### config.mk
export PLATFORM = ihp-sg13g2
export DESIGN_NAME = sat_band_accum_flat
export DESIGN_NICKNAME = d
export VERILOG_FILES = /design/src/rtl/eq_pkg.sv /design/src/rtl/sat_band_accum_if.sv /design/src/rtl/sat_clip.sv /design/src/rtl/sat_band_accum.sv /design/src/flat_wrapper.sv
export SDC_FILE = /design/constraint.sdc
export NUM_CORES = 1
export LEC_CHECK = 0
export BUFFER_PORTS_ARGS = -buffer_cell sg13g2_buf_2
export CORE_UTILIZATION = 50
export DETAILED_ROUTE_END_ITERATION = 10
export PLACE_DENSITY = 0.72
export SETUP_SLACK_MARGIN = 0.1
export SYNTH_ARGS = -nofsm -noshare
export SYNTH_HDL_FRONTEND = slang
export SYNTH_HIERARCHICAL = 1
export SYNTH_SLANG_ARGS = --single-unit
export TNS_END_PERCENT = 50
### constraint.sdc
create_clock -name clk -period 3.2 [get_ports clk]
set_input_delay 0.16 -clock clk [delete_from_list [all_inputs] [get_ports clk]]
set_output_delay 0.16 -clock clk [all_outputs]
set_load 0.05 [all_outputs]
### src/rtl/eq_pkg.sv
// Shared definitions for the equalizer output stage: FSM states, saturation
// mode selectors and a constant-evaluable clog2 used for port widths.
package eq_pkg;

    typedef enum logic {
        ACC  = 1'b0,
        HOLD = 1'b1
    } state_t;

    localparam int SAT_PARTIAL = 0;
    localparam int SAT_FINAL   = 1;

    function automatic int clog2(input int value);
        int r;
        r = 0;
        for (int v = value - 1; v > 0; v = v >> 1) begin
            r++;
        end
        return r;
    endfunction

endpackage

### src/rtl/sat_band_accum_if.sv
// Sample-in / frame-out bus of the band accumulator.
interface sat_band_accum_if #(
    parameter int Width = 16
);
    // Both channels transfer on a cycle where valid && ready is high at the
    // rising edge; a source holds valid and data stable until that happens.
    logic             in_valid;
    logic             in_ready;
    logic [Width-1:0] in_data;
    logic             out_valid;
    logic             out_ready;
    logic [Width-1:0] out_data;
    logic             out_sat;

    modport master (
        output in_valid,
        output in_data,
        output out_ready,
        input  in_ready,
        input  out_valid,
        input  out_data,
        input  out_sat
    );

    modport slave (
        input  in_valid,
        input  in_data,
        input  out_ready,
        output in_ready,
        output out_valid,
        output out_data,
        output out_sat
    );

endinterface

### src/rtl/sat_clip.sv
// Clamps a signed InW-bit value into the signed OutW-bit range and reports
// whether the clamp changed the value.
module sat_clip #(
    parameter int InW  = 17,
    parameter int OutW = 16
) (
    input  logic [InW-1:0]  din,
    output logic [OutW-1:0] dout,
    output logic            clip
);

    localparam int TopW = InW - OutW + 1;

    // The value fits only when every bit from the OutW sign position upward
    // is a copy of the true sign.
    logic [TopW-1:0] top;
    assign top = din[InW-1:OutW-1];

    always_comb begin
        clip = !((top == '0) || (top == '1));
        dout = din[OutW-1:0];
        if (clip) begin
            dout = din[InW-1] ? {1'b1, {(OutW-1){1'b0}}}
                              : {1'b0, {(OutW-1){1'b1}}};
        end
    end

endmodule

### src/rtl/sat_band_accum.sv
// Serial saturating accumulator: sums Bands signed samples per frame and
// offers the clamped frame sum downstream, counting clipped frames.
module sat_band_accum
    import eq_pkg::*;
#(
    parameter int Width    = 16,
    parameter int Bands    = 4,
    parameter int SatMode  = 0,
    parameter int CntWidth = 16
) (
    input  logic                      clk,
    input  logic                      reset,
    sat_band_accum_if.slave           bus,
    input  logic                      clear_count,
    output logic [clog2(Bands)-1:0]   band_idx,
    output logic [CntWidth-1:0]       clip_count,
    output state_t                    fsm_state
);

    localparam int IdxW   = clog2(Bands);
    localparam int GuardW = (SatMode == SAT_FINAL) ? IdxW : 0;
    localparam int AccW   = Width + GuardW;

    state_t            state_q;
    state_t            state_d;
    logic [IdxW-1:0]   band_idx_q;
    logic [AccW-1:0]   acc_q;
    logic [AccW-1:0]   next_acc;
    logic [Width-1:0]  out_data_q;
    logic              out_sat_q;
    logic [CntWidth-1:0] clip_count_q;
    logic [Width-1:0]  frame_data;
    logic              frame_sat;
    logic              in_ready_c;
    logic              out_valid_c;
    logic              beat;
    logic              first_band;
    logic              last_band;

    assign beat       = bus.in_valid && (state_q == ACC);
    assign first_band = (band_idx_q == '0);
    assign last_band  = (band_idx_q == IdxW'(Bands - 1));

    always_comb begin
        state_d     = state_q;
        in_ready_c  = 1'b0;
        out_valid_c = 1'b0;
        case (state_q)
            ACC: begin
                in_ready_c = 1'b1;
                if (bus.in_valid && last_band) begin
                    state_d = HOLD;
                end
            end
            HOLD: begin
                out_valid_c = 1'b1;
                if (bus.out_ready) begin
                    state_d = ACC;
                end
            end
            default: state_d = ACC;
        endcase
    end

    always_ff @(posedge clk) begin
        if (reset) begin
            state_q <= ACC;
        end else begin
            state_q <= state_d;
        end
    end

    if (SatMode == SAT_PARTIAL) begin : g_partial
        logic [Width:0]   raw_sum;
        logic [Width-1:0] clip_sum;
        logic             add_clip;
        logic             beat_clip;
        logic             clip_q;

        // One extra bit is enough to hold any two-operand sum before clamping.
        assign raw_sum = {acc_q[Width-1], acc_q} + {bus.in_data[Width-1], bus.in_data};

        sat_clip #(
            .InW  (Width + 1),
            .OutW (Width)
        ) u_clip (
            .din  (raw_sum),
            .dout (clip_sum),
            .clip (add_clip)
        );

        assign beat_clip  = first_band ? 1'b0 : add_clip;
        assign next_acc   = first_band ? bus.in_data : clip_sum;
        assign frame_data = next_acc;
        assign frame_sat  = clip_q | beat_clip;

        // Sticky per-frame record of any partial sum that clipped.
        always_ff @(posedge clk) begin
            if (reset) begin
                clip_q <= 1'b0;
            end else if (beat) begin
                clip_q <= last_band ? 1'b0 : (clip_q | beat_clip);
            end
        end
    end else begin : g_final
        logic [AccW-1:0] wide_in;
        logic [AccW-1:0] wide_sum;

        assign wide_in  = {{GuardW{bus.in_data[Width-1]}}, bus.in_data};
        assign wide_sum = acc_q + wide_in;
        assign next_acc = first_band ? wide_in : wide_sum;

        sat_clip #(
            .InW  (AccW),
            .OutW (Width)
        ) u_clip (
            .din  (next_acc),
            .dout (frame_data),
            .clip (frame_sat)
        );
    end

    always_ff @(posedge clk) begin
        if (reset) begin
            band_idx_q <= '0;
            acc_q      <= '0;
            out_data_q <= '0;
            out_sat_q  <= 1'b0;
        end else if (beat) begin
            if (last_band) begin
                band_idx_q <= '0;
                acc_q      <= '0;
                out_data_q <= frame_data;
                out_sat_q  <= frame_sat;
            end else begin
                band_idx_q <= band_idx_q + IdxW'(1);
                acc_q      <= next_acc;
            end
        end
    end

    // A clear wins over a clipped frame landing in the same cycle.
    always_ff @(posedge clk) begin
        if (reset || clear_count) begin
            clip_count_q <= '0;
        end else if (beat && last_band && frame_sat && (clip_count_q != '1)) begin
            clip_count_q <= clip_count_q + CntWidth'(1);
        end
    end

    assign bus.in_ready  = in_ready_c;
    assign bus.out_valid = out_valid_c;
    assign bus.out_data  = out_data_q;
    assign bus.out_sat   = out_sat_q;
    assign band_idx      = band_idx_q;
    assign clip_count    = clip_count_q;
    assign fsm_state     = state_q;

endmodule

### src/flat_wrapper.sv
// flat-port wrapper written by rule: the top's interface ports become plain ports
module sat_band_accum_flat import eq_pkg::*;
#(
    parameter int Width    = 16,
    parameter int Bands    = 4,
    parameter int SatMode  = 0,
    parameter int CntWidth = 16
)
  (clk, reset, clear_count, band_idx, clip_count, fsm_state, bus_in_valid, bus_in_data, bus_out_ready, bus_in_ready, bus_out_valid, bus_out_data, bus_out_sat);
  sat_band_accum_if #(.Width(Width)) bus_i ();
  input  logic clk;
  input  logic reset;
  input  logic clear_count;
  output logic [clog2(Bands)-1:0] band_idx;
  output logic [CntWidth-1:0] clip_count;
  output state_t fsm_state;
  input wire logic [$bits(bus_i.in_valid)-1:0] bus_in_valid;
  input wire logic [$bits(bus_i.in_data)-1:0] bus_in_data;
  input wire logic [$bits(bus_i.out_ready)-1:0] bus_out_ready;
  output wire logic [$bits(bus_i.in_ready)-1:0] bus_in_ready;
  output wire logic [$bits(bus_i.out_valid)-1:0] bus_out_valid;
  output wire logic [$bits(bus_i.out_data)-1:0] bus_out_data;
  output wire logic [$bits(bus_i.out_sat)-1:0] bus_out_sat;
  assign bus_i.in_valid = bus_in_valid;
  assign bus_i.in_data = bus_in_data;
  assign bus_i.out_ready = bus_out_ready;
  assign bus_in_ready = bus_i.in_ready;
  assign bus_out_valid = bus_i.out_valid;
  assign bus_out_data = bus_i.out_data;
  assign bus_out_sat = bus_i.out_sat;
  sat_band_accum #(.Width(Width), .Bands(Bands), .SatMode(SatMode), .CntWidth(CntWidth)) u_core (.clk(clk), .reset(reset), .bus(bus_i), .clear_count(clear_count), .band_idx(band_idx), .clip_count(clip_count), .fsm_state(fsm_state));
endmodule
After elaboration in Yosys (flattened, before gate mapping)
Cells that the tools add are included.

storage, ports and cells
  bits of input ports = 21
  register bits after elaboration = 53
  word-level logic and storage cells = 38

cells by class
  bitwise logic cells = 2
  equality and inequality tests = 3
  reductions and logical operators = 11
  add/subtract/negate cells = 3
  multiplexer cells = 12

operator list
  operator                                       number
  two-way mux 16 bit                             4
  adder 16 x 16 -> 17 bit                        1
  adder 16 x 1 -> 16 bit, second input constant  1
  != test 16 bit, second input constant          1
  two-way mux 1 bit                              6
  logical AND 1 bit                              5
  == test 2 bit, second input constant           2
  zero test 2 bit                                2
  adder 2 x 1 -> 2 bit, second input constant    1
  logical OR 1 bit                               2
  two-way mux 2 bit                              1
  case mux 1 bit (2 select lines)                1
  AND reduction 2 bit                            1
  zero test 1 bit                                1
  NOT 1 bit                                      1
  bitwise OR 1 bit                               1

Depth between registers and ports, before layout
Gate-level depths: netlist of the first run.

  depth after elaboration = 8
  depth in mapped cells = 20
  mapped depth without buffers = 16

By module
The synthesis of the first run kept the hierarchy.

modules (own cells, without submodules)
  module          cells each  sequential area each (um2)  instances  area an instance (um2)
  sat_band_accum  410         2,596.4                     1          6,273.5
  sat_clip        51          0.0                         1          645.9

Least setup slack after synthesis of the first run
Ideal clock, no wire load.

  path type = reg2reg
  start = register u_core.acc_q[1]
  end = register u_core.clip_count_q[7], in the netlist u_core/clip_count[7]
  stages on the path, launching flop included = 19
  required time = 3,078 ps
  arrival = 2,323 ps
  slack = 755 ps
  path through = dfrbpq_1 a22oi_1 a221oi_1 or3_1 buf_4 a221oi_1 buf_4 a22oi_1 nand3b_1 a21oi_1 nor3_2 buf_8 xor2_1 o21ai_1 a21o_2 nor2_2 nand4_1 xor2_1 nor2_1

on the way
  longest elaborated chain between the ends = 8
  elaborated cells on any way between the ends = 9
  classes of those cells = add/sub (1); eq/ne (1); mux (1); bitwise (1); reduce/logical (5)

ends and longest elaborated chain
  item                                              line                   RTL
  start: declaration                                sat_band_accum.sv:27   logic [AccW-1:0] acc_q;
  start signal: assignment                          sat_band_accum.sv:137  acc_q <= next_acc;
  adder 16 x 16 -> 17 bit (*)                       sat_band_accum.sv:81   assign raw_sum = {acc_q[Width-1], acc_q} + {bus.in_data[Width-1], bus.in_data};
  via u_core.g_partial.raw_sum[16]                  sat_band_accum.sv:74   logic [Width:0] raw_sum;
  == test 2 bit or zero test 2 bit (tied branches)  sat_clip.sv:20         clip = !((top == '0) || (top == '1));
  logical OR 1 bit (*)                              sat_clip.sv:20
  zero test 1 bit (*)                               sat_clip.sv:20
  via u_core.g_partial.add_clip                     sat_band_accum.sv:76   logic add_clip;
  two-way mux 1 bit (*)                             sat_band_accum.sv:92   assign beat_clip = first_band ? 1'b0 : add_clip;
  bitwise OR 1 bit (*)                              sat_band_accum.sv:95   assign frame_sat = clip_q | beat_clip;
  logical AND 1 bit (*) (2 in a row)                sat_band_accum.sv:146  end else if (beat && last_band && frame_sat && (clip_count_q != '1)) begin
  end signal: assignment                            sat_band_accum.sv:147  clip_count_q <= clip_count_q + CntWidth'(1);
  end: declaration                                  sat_band_accum.sv:31   logic [CntWidth-1:0] clip_count_q;

Mark *: on every way through the listed nets, which the timed path passes. The rest lies on a longest branch.
A chain may end at the register's enable or synchronous reset.

Worst setup path after layout of the first run
  start = register u_core.acc_q[1]
  end = register u_core.acc_q[7]

on the way
  longest elaborated chain between the ends = 6
  elaborated cells on any way between the ends = 8
  classes of those cells = add/sub (1); eq/ne (1); mux (4); reduce/logical (2)

ends and longest elaborated chain
  item                                              line                   RTL
  adder 16 x 16 -> 17 bit (*)                       sat_band_accum.sv:81
  via u_core.g_partial.raw_sum[16]                  sat_band_accum.sv:74
  == test 2 bit or zero test 2 bit (tied branches)  sat_clip.sv:20
  logical OR 1 bit                                  sat_clip.sv:20
  two-way mux 16 bit (*)                            sat_clip.sv:22         if (clip) begin
  via u_core.g_partial.clip_sum[7]                  sat_band_accum.sv:75   logic [Width-1:0] clip_sum;
  two-way mux 16 bit (*)                            sat_band_accum.sv:93   assign next_acc = first_band ? bus.in_data : clip_sum;
  two-way mux 16 bit (*)                            sat_band_accum.sv:130  if (last_band) begin

Marked as above.

==> results.toml, run 1 <==
[sta]
finalCriticalPeriod_ps = 2781
rsz0062_at_grt = "no"
fin_crit_sh_pct = 86.89
drv_fanout = 0
worst_slew_pin_slew_ps = 288.6
setup_tns_ps = 0
slew_headroom_pct = 88.49
timing.final.ws_setup_ps = 419.4
finalSetupViolCount = 0
clock.fmax_ghz = 0.3596
skew_ps = 7.355
finalMaxSlewViolations = 0
hold_ws_ps = 103.1
hold_viol_final = 0

[route]
drt_pass1_iterations = 4
vias = 3206
drtIter0Drc = 191
post_drt_wl_per_cell_um = 21.36
drt-metal2-wl_um = 6985
routed_wl_um = 12410
drc_errors = 0
routed-wl-metal3_um = 5053
wl_metal4_um = 373
route.antenna.remaining_nets = 0
via_per_inst = 5.518

[critical_path]
worstPathMaxFanout = 8
critPathTopFamily = "compound AO/OA/AOI/OAI gates"
ff2ff_setup_slack_ps = 420
cp-start-kind = "flop"
crit_path_end_kind = "flop"
path_buf_inv = 3
critical-path-max-stage-delay_ps = 250
critPathKind = "reg2reg"
worstPathArrival_ps = 2900
required_ps = 3320
cp_cell_sequence = "a22oi_1, a221oi_1, or3_1, a221oi_1, buf_1, a21oi_2, nor3_2, a21oi_1, nor3_2, buf_1, buf_1, nand2b_2, a21o_1, mux2_1, a22oi_1, nand2_1, o21ai_1, nor2_1"
cp_common_cell = "buf_1"
reg2reg_depth = 18
worstReg2RegStart = "u_core/acc_q[1]"
reg2reg_to = "u_core/acc_q[7]"
cpMaxStageDelayCell = "or3_1"

[global_routing]
antenna_found_initial = 0
gr-usage-all-layers_pct = 7.411
overflow = 0
grt_pass1_vias = 3310
grt_start_max_net_pins = 9
grt_pass1_wl_um = 20200

[clock_tree]
clkTransAtPathRegs_ps = 60
cts_tree = "built"
cts_root_buf = "buf_4"
clockBufferDepth = 2
clock_latency_ps = 230
clock-sinks = 53
postCtsResizedCells = 0
postCtsHoldBufs = 0
cts_setup_buffers = 0
cts_htree_levels = 3
cts_buffers = 9

[cells_and_area]
area_delta_synth_final_pct = 11.64
num_antenna_cells = 0
final_cell_mix = "71 x nand2_1, 58 x buf_2, 53 x dfrbpq_1, 53 x tiehi, 47 x nor2_1"
nNetsFinal = 601
fillers = 753
final_common_cell = "nand2_1"
drive_gt1_share_pct = 16.18

[min_path]
hold_depth = 2
min_path_type = "in2reg"
holdPathEnd = "u_core/acc_q[6]"
min_from = "reset"

[run]
drv_cap = 0

[synth]
synth_area_um2 = 6920
synth_seq_cells = 53
yosysWarnings = 5
synth_top_area_share_pct = 37.52
netlist_top_cells_area = "dfrbpq_1 38%, nand2_1 7.4%, xnor2_1 5.7%"
syn_avg_cell_area_um2 = 15.01
seq_area_frac_synth_pct = 37.52
synth_flop_cell = "dfrbpq_1"
syn_inst = 461
synth_cell_types = 37
yosysTopAreaCell = "dfrbpq_1"

[floorplan]
coreArea_um2 = 13280
ioPinCount = 59
rows = 30
die_y_um = 152.6
initial_core_util_pct = 52.10
dieWidth_um = 152.6
nWellTaps = 0
die_area_um2 = 23300

[power_and_ir_drop]
p_leak_nw = 374.9
max-vdd-ir-drop_mv = 4.719
power.density_nw_per_um2 = 208.4

[placement]
pre_cts_slack_ps = 379.2
io_buffers = 58
dp_hpwl_um = 10060
place.gp.congestion = 0.4806

[outcome]
status = "completed"
## worst reg2reg max path: cells and delay by family, from the launching register on
kind | cells | stage delay [ps]
AOI/OAI and AO/OA | 8 | 890
muxes | 1 | 120
and+or+nand+nor | 6 | 820
DFF | 1 | 230
buffers and inverters | 3 | 610
## power breakdown
group / internal, mW / switching, mW
combinational: 0.194 / 0.212
sequential: 0.926 / 0.0214
clock: 0.107 / 0.149
## area by class of cell
class / instances / area (um2) / share of cell area, %
timing repair buffer: 90 / 758.4 / 9.817
clock buffer: 9 / 130.6 / 1.691
tie: 53 / 384.7 / 4.979
inverter: 9 / 48.99 / 0.6341
sequential: 53 / 2596 / 33.61
clock inverter: 3 / 16.33 / 0.2114
multi-input combinational: 364 / 3790 / 49.06
## how the worst max path moves through the flow
stage | cells past startpoint | slack [ps] | startpoint | to
6_report | 18 | 420 | u_core/acc_q[1] | u_core/acc_q[7]
5_1_grt | 15 | 150 | u_core/acc_q[1] | u_core/clip_count[7]
4_1_cts | 17 | 370 | u_core/acc_q[1] | u_core/acc_q[7]
3_5_place_dp | 18 | 380 | bus_in_data[1] | u_core/acc_q[7]
3_3_place_gp | 16 | 500 | bus_in_data[1] | u_core/clip_count[7]
2_1_floorplan | 18 | 760 | u_core/acc_q[1] | u_core/clip_count[7]
## per-stage QoR
step	std cells	area, um2	util (%)	total power, mW
4_1_cts	580	7718	58.11	1.622
3_5_place_dp	568	7571	57.01	1.364
3_3_place_gp	568	7571	57.01	1.354
2_1_floorplan	513	7298	-	1.309
6_report	581	7726	58.17	1.610
5_1_grt	581	7726	58.17	1.692
## state kept, by name (all words and copies together) (netlist names)
name,cells
u_core/bus.out_sat,1
u_core/fsm_state,1
u_core/clip_count,16
u_core/bus.out_data,16
u_core/acc_q,16
u_core/band_idx,2
u_core/g_partial.clip_q,1
## cell families after synthesis
| kind of cell | Yosys count | synth area share (%) |
|---|---|---|
| simple gates | 201 | 25.78 |
| compound gates | 102 | 15.41 |
| flops | 53 | 37.52 |
| xor+xnor | 46 | 9.650 |
| buf+inv | 43 | 7.604 |
| mux | 15 | 3.933 |
| other cells | 1 | 0.1049 |
## synth_stat cells, types with 2 or more instances
cell type,n
buf_1,20
nand3_1,15
nor2b_1,17
buf_16,2
nand2b_2,14
nand2_1,71
or2_1,6
xnor2_1,27
nor4_2,3
a21oi_1,32
buf_4,3
xor2_1,19
a221oi_1,6
and2_1,7
o21ai_1,26
nand4_1,2
mux2_1,15
a21o_1,18
nor3_1,4
nor2_1,47
inv_1,9
a22oi_1,18
nor3_2,3
dfrbpq_1,53
nand2b_1,2
buf_8,8
nand3b_1,4
## routing by layer
layer	vias up	track usage, %	share of wire, %
Metal1	1769	-	-
Metal2	1381	20.45	56
Metal3	56	10.45	41
Metal4	0	0	3.0
Metal5	-	0	0
No activity file was read; power rests on OpenSTA's default activity.
==> inputs of run 2 (changes only) <==
--- a/config.mk
+++ b/config.mk
@@ -6,9 +6,10 @@
 export NUM_CORES = 1
 export LEC_CHECK = 0
 export BUFFER_PORTS_ARGS = -buffer_cell sg13g2_buf_2
+export CAP_MARGIN = 30
 export CORE_UTILIZATION = 50
 export DETAILED_ROUTE_END_ITERATION = 10
-export PLACE_DENSITY = 0.72
+export PLACE_DENSITY = 0.74
 export SETUP_SLACK_MARGIN = 0.1
 export SYNTH_ARGS = -nofsm -noshare
 export SYNTH_HDL_FRONTEND = slang
==> constraint.sdc (replaced) <==
create_clock -name clk -period 2.4 [get_ports clk]
set_input_delay 0.12 -clock clk [delete_from_list [all_inputs] [get_ports clk]]
set_output_delay 0.12 -clock clk [all_outputs]
set_load 0.05 [all_outputs]
==> run 2 against run 1 <==
The run now ends with setup timing unresolved. Critical path depth increased by 10. Via count grew 14%. Count of clock-buffer cells in the layout increased by 4. Non-clock buffer count grew 54. Utilization grew 5.5 points. First-iteration DRC count increased by 5.2%. Die area did not move. Register-to-register slack got worse by 480 ps. Clock skew about the same.
==> results.toml, run 2 (synthesis gave the netlist of run 1 again) <==
[outcome]
status = "complete, but fails checks"
failed_checks = "setup timing"

[cells_and_area]
area_delta_synth_final_pct = 22.29
final_cell_area_um2 = 8462
nNetsFinal = 655
drive_gt1_share_pct = 20.19
final_cell_mix = "70 x buf_1, 69 x buf_2, 67 x nand2_1"
num_antenna_cells = 0
fillers = 715
final_common_cell = "buf_1"

[sta]
rsz0062_at_grt = "yes"
clock.fmax_ghz = 0.4068
worst_slew_pin_slew_ps = 300.1
slew_headroom_pct = 88.03
skew_ps = 7.104
timing.final.ws_setup_ps = -58.21
finalCriticalPeriod_ps = 2458
drv_fanout = 0
finalMaxSlewViolations = 0
finalSetupViolCount = 10
hold_viol_final = 0
fin_crit_sh_pct = 102.4
setup_tns_ps = -241.6

[clock_tree]
cts_htree_levels = 3
cts_tree = "built"
clockBufferDepth = 2
clock-sinks = 53
clock_latency_ps = 240
cts_buffers = 9
clkTransAtPathRegs_ps = 60
postCtsHoldBufs = 0
cts_root_buf = "buf_4"

[placement]
io_buffers = 58
dp_hpwl_um = 10280
pre_cts_slack_ps = -88.58
place.gp.congestion = 0.4902
placed_area_um2 = 7630

[route]
drt-metal2-wl_um = 8006
wl_metal4_um = 768
drc_errors = 0
vias = 3646
drt_pass1_iterations = 4
route.antenna.remaining_nets = 0
routed-wl-metal3_um = 5288
via_per_inst = 5.706
routed_wl_um = 14060
drtIter0Drc = 201
post_drt_wl_per_cell_um = 22.01

[global_routing]
antenna_found_initial = 0
grt_start_max_net_pins = 9
overflow = 0
gr-usage-all-layers_pct = 7.933
grt_pass1_wl_um = 21690
grt_pass1_vias = 3383

[power_and_ir_drop]
clkPwrFrac_pct = 15.9
pwr-share-comb_pct = 29.2
p_int_mw = 1.749
power.density_nw_per_um2 = 272.1
p_sw_share_pct = 24.06
p_leak_nw = 342.8
max-vdd-ir-drop_mv = 9.345
seqPwrFrac_pct = 54.9
netSwitchingPower_mw = 0.5540

[floorplan]
coreArea_um2 = 13280
die_area_um2 = 23300
initial_core_util_pct = 52.10
rows = 30
die_y_um = 152.6
ioPinCount = 59
nWellTaps = 0
dieWidth_um = 152.6

[critical_path]
cp-start-kind = "flop"
required_ps = 2520
worstReg2RegStart = "u_core/acc_q[1]"
reg2reg_to = "u_core/acc_q[3]"
critical-path-max-stage-delay_ps = 210
ff2ff_setup_slack_ps = -60
critPathKind = "reg2reg"
reg2reg_depth = 28
worstPathArrival_ps = 2570
worstPathMaxFanout = 4
crit_path_end_kind = "flop"
cpMaxStageDelayCell = "dfrbpq_2"
cp_common_cell = "buf_1"

[min_path]
holdPathEnd = "u_core/fsm_state"
min_from = "reset"
hold_depth = 2
min_path_type = "in2reg"

[run]
drv_cap = 0
-- run 2: repair_timing --
item / in CTS / in global routing
setup buffers: 26 / 24
pin swaps: 13 / 24
resized for setup: 9 / 35
endpoints found under the setup margin: 28 / 42
cloned: 0 / 0
-- run 2: final cells by class --
cell class | instances | area (um2) | share of cell area [%]
clock inverter | 3 | 16.33 | 0.1930
clock buffer | 13 | 159.7 | 1.887
timing repair buffer | 144 | 1404 | 16.60
sequential | 53 | 2604 | 30.77
inverter | 9 | 48.99 | 0.5789
tie | 53 | 384.7 | 4.545
multi-input combinational | 364 | 3845 | 45.43
-- run 2: power groups by stage --
| stage | Clock, mW | Sequential (mW) | Combinational, mW |
|---|---|---|---|
| 3_5_place_dp | 0 | 1.28 | 0.541 |
| 4_1_cts | 0.378 | 1.26 | 0.568 |
| 5_1_grt | 0.411 | 1.27 | 0.730 |
| 6_report | 0.365 | 1.27 | 0.672 |
| 3_3_place_gp | 0 | 1.28 | 0.528 |
| 2_1_floorplan | 0 | 1.28 | 0.462 |
-- run 2: worst max-delay path by stage --
| stage | start | endpoint | slack (ps) |
|---|---|---|---|
| final | u_core/acc_q[1] | u_core/acc_q[3] | -60 |
| after global routing | u_core/acc_q[1] | u_core/clip_count[10] | -290 |
| after CTS | u_core/acc_q[8] | u_core/clip_count[9] | 30 |
| after detailed placement | bus_in_data[0] | u_core/clip_count[10] | -90 |
| after global placement | u_core/acc_q[0] | u_core/acc_q[4] | 10 |
| after floorplan | u_core/acc_q[1] | u_core/clip_count[12] | -20 |
-- run 2: stage by stage --
stage          hold WS [ps]  cells  utilization, %  power [mW]
6_report              30.32    639           63.72       2.303
5_1_grt               11.63    639           63.72       2.408
4_1_cts               19.69    615           60.46       2.210
3_5_place_dp          277.2    573           57.45       1.823
3_3_place_gp          277.6    573           57.45       1.809
2_1_floorplan         259.8    513               -       1.746
-- run 2: per-layer routing --
metal / track usage [%] / vias to the layer above / part of all wire [%]
Metal1: - / 1886 / -
Metal2: 22.29 / 1641 / 57
Metal3: 10.78 / 119 / 38
Metal4: 0.1374 / 0 / 5.5
Metal5: 0 / - / 0
-- run 2: critical path: cells and delay by family (launching register included) --
family | cells | cell delay, ps
buffers and inverters | 17 | 1170
AO/OA/AOI/OAI | 5 | 390
AND/OR/NAND/NOR | 4 | 310
flip-flops | 1 | 210
XOR/XNOR | 1 | 120
multiplexers | 1 | 120
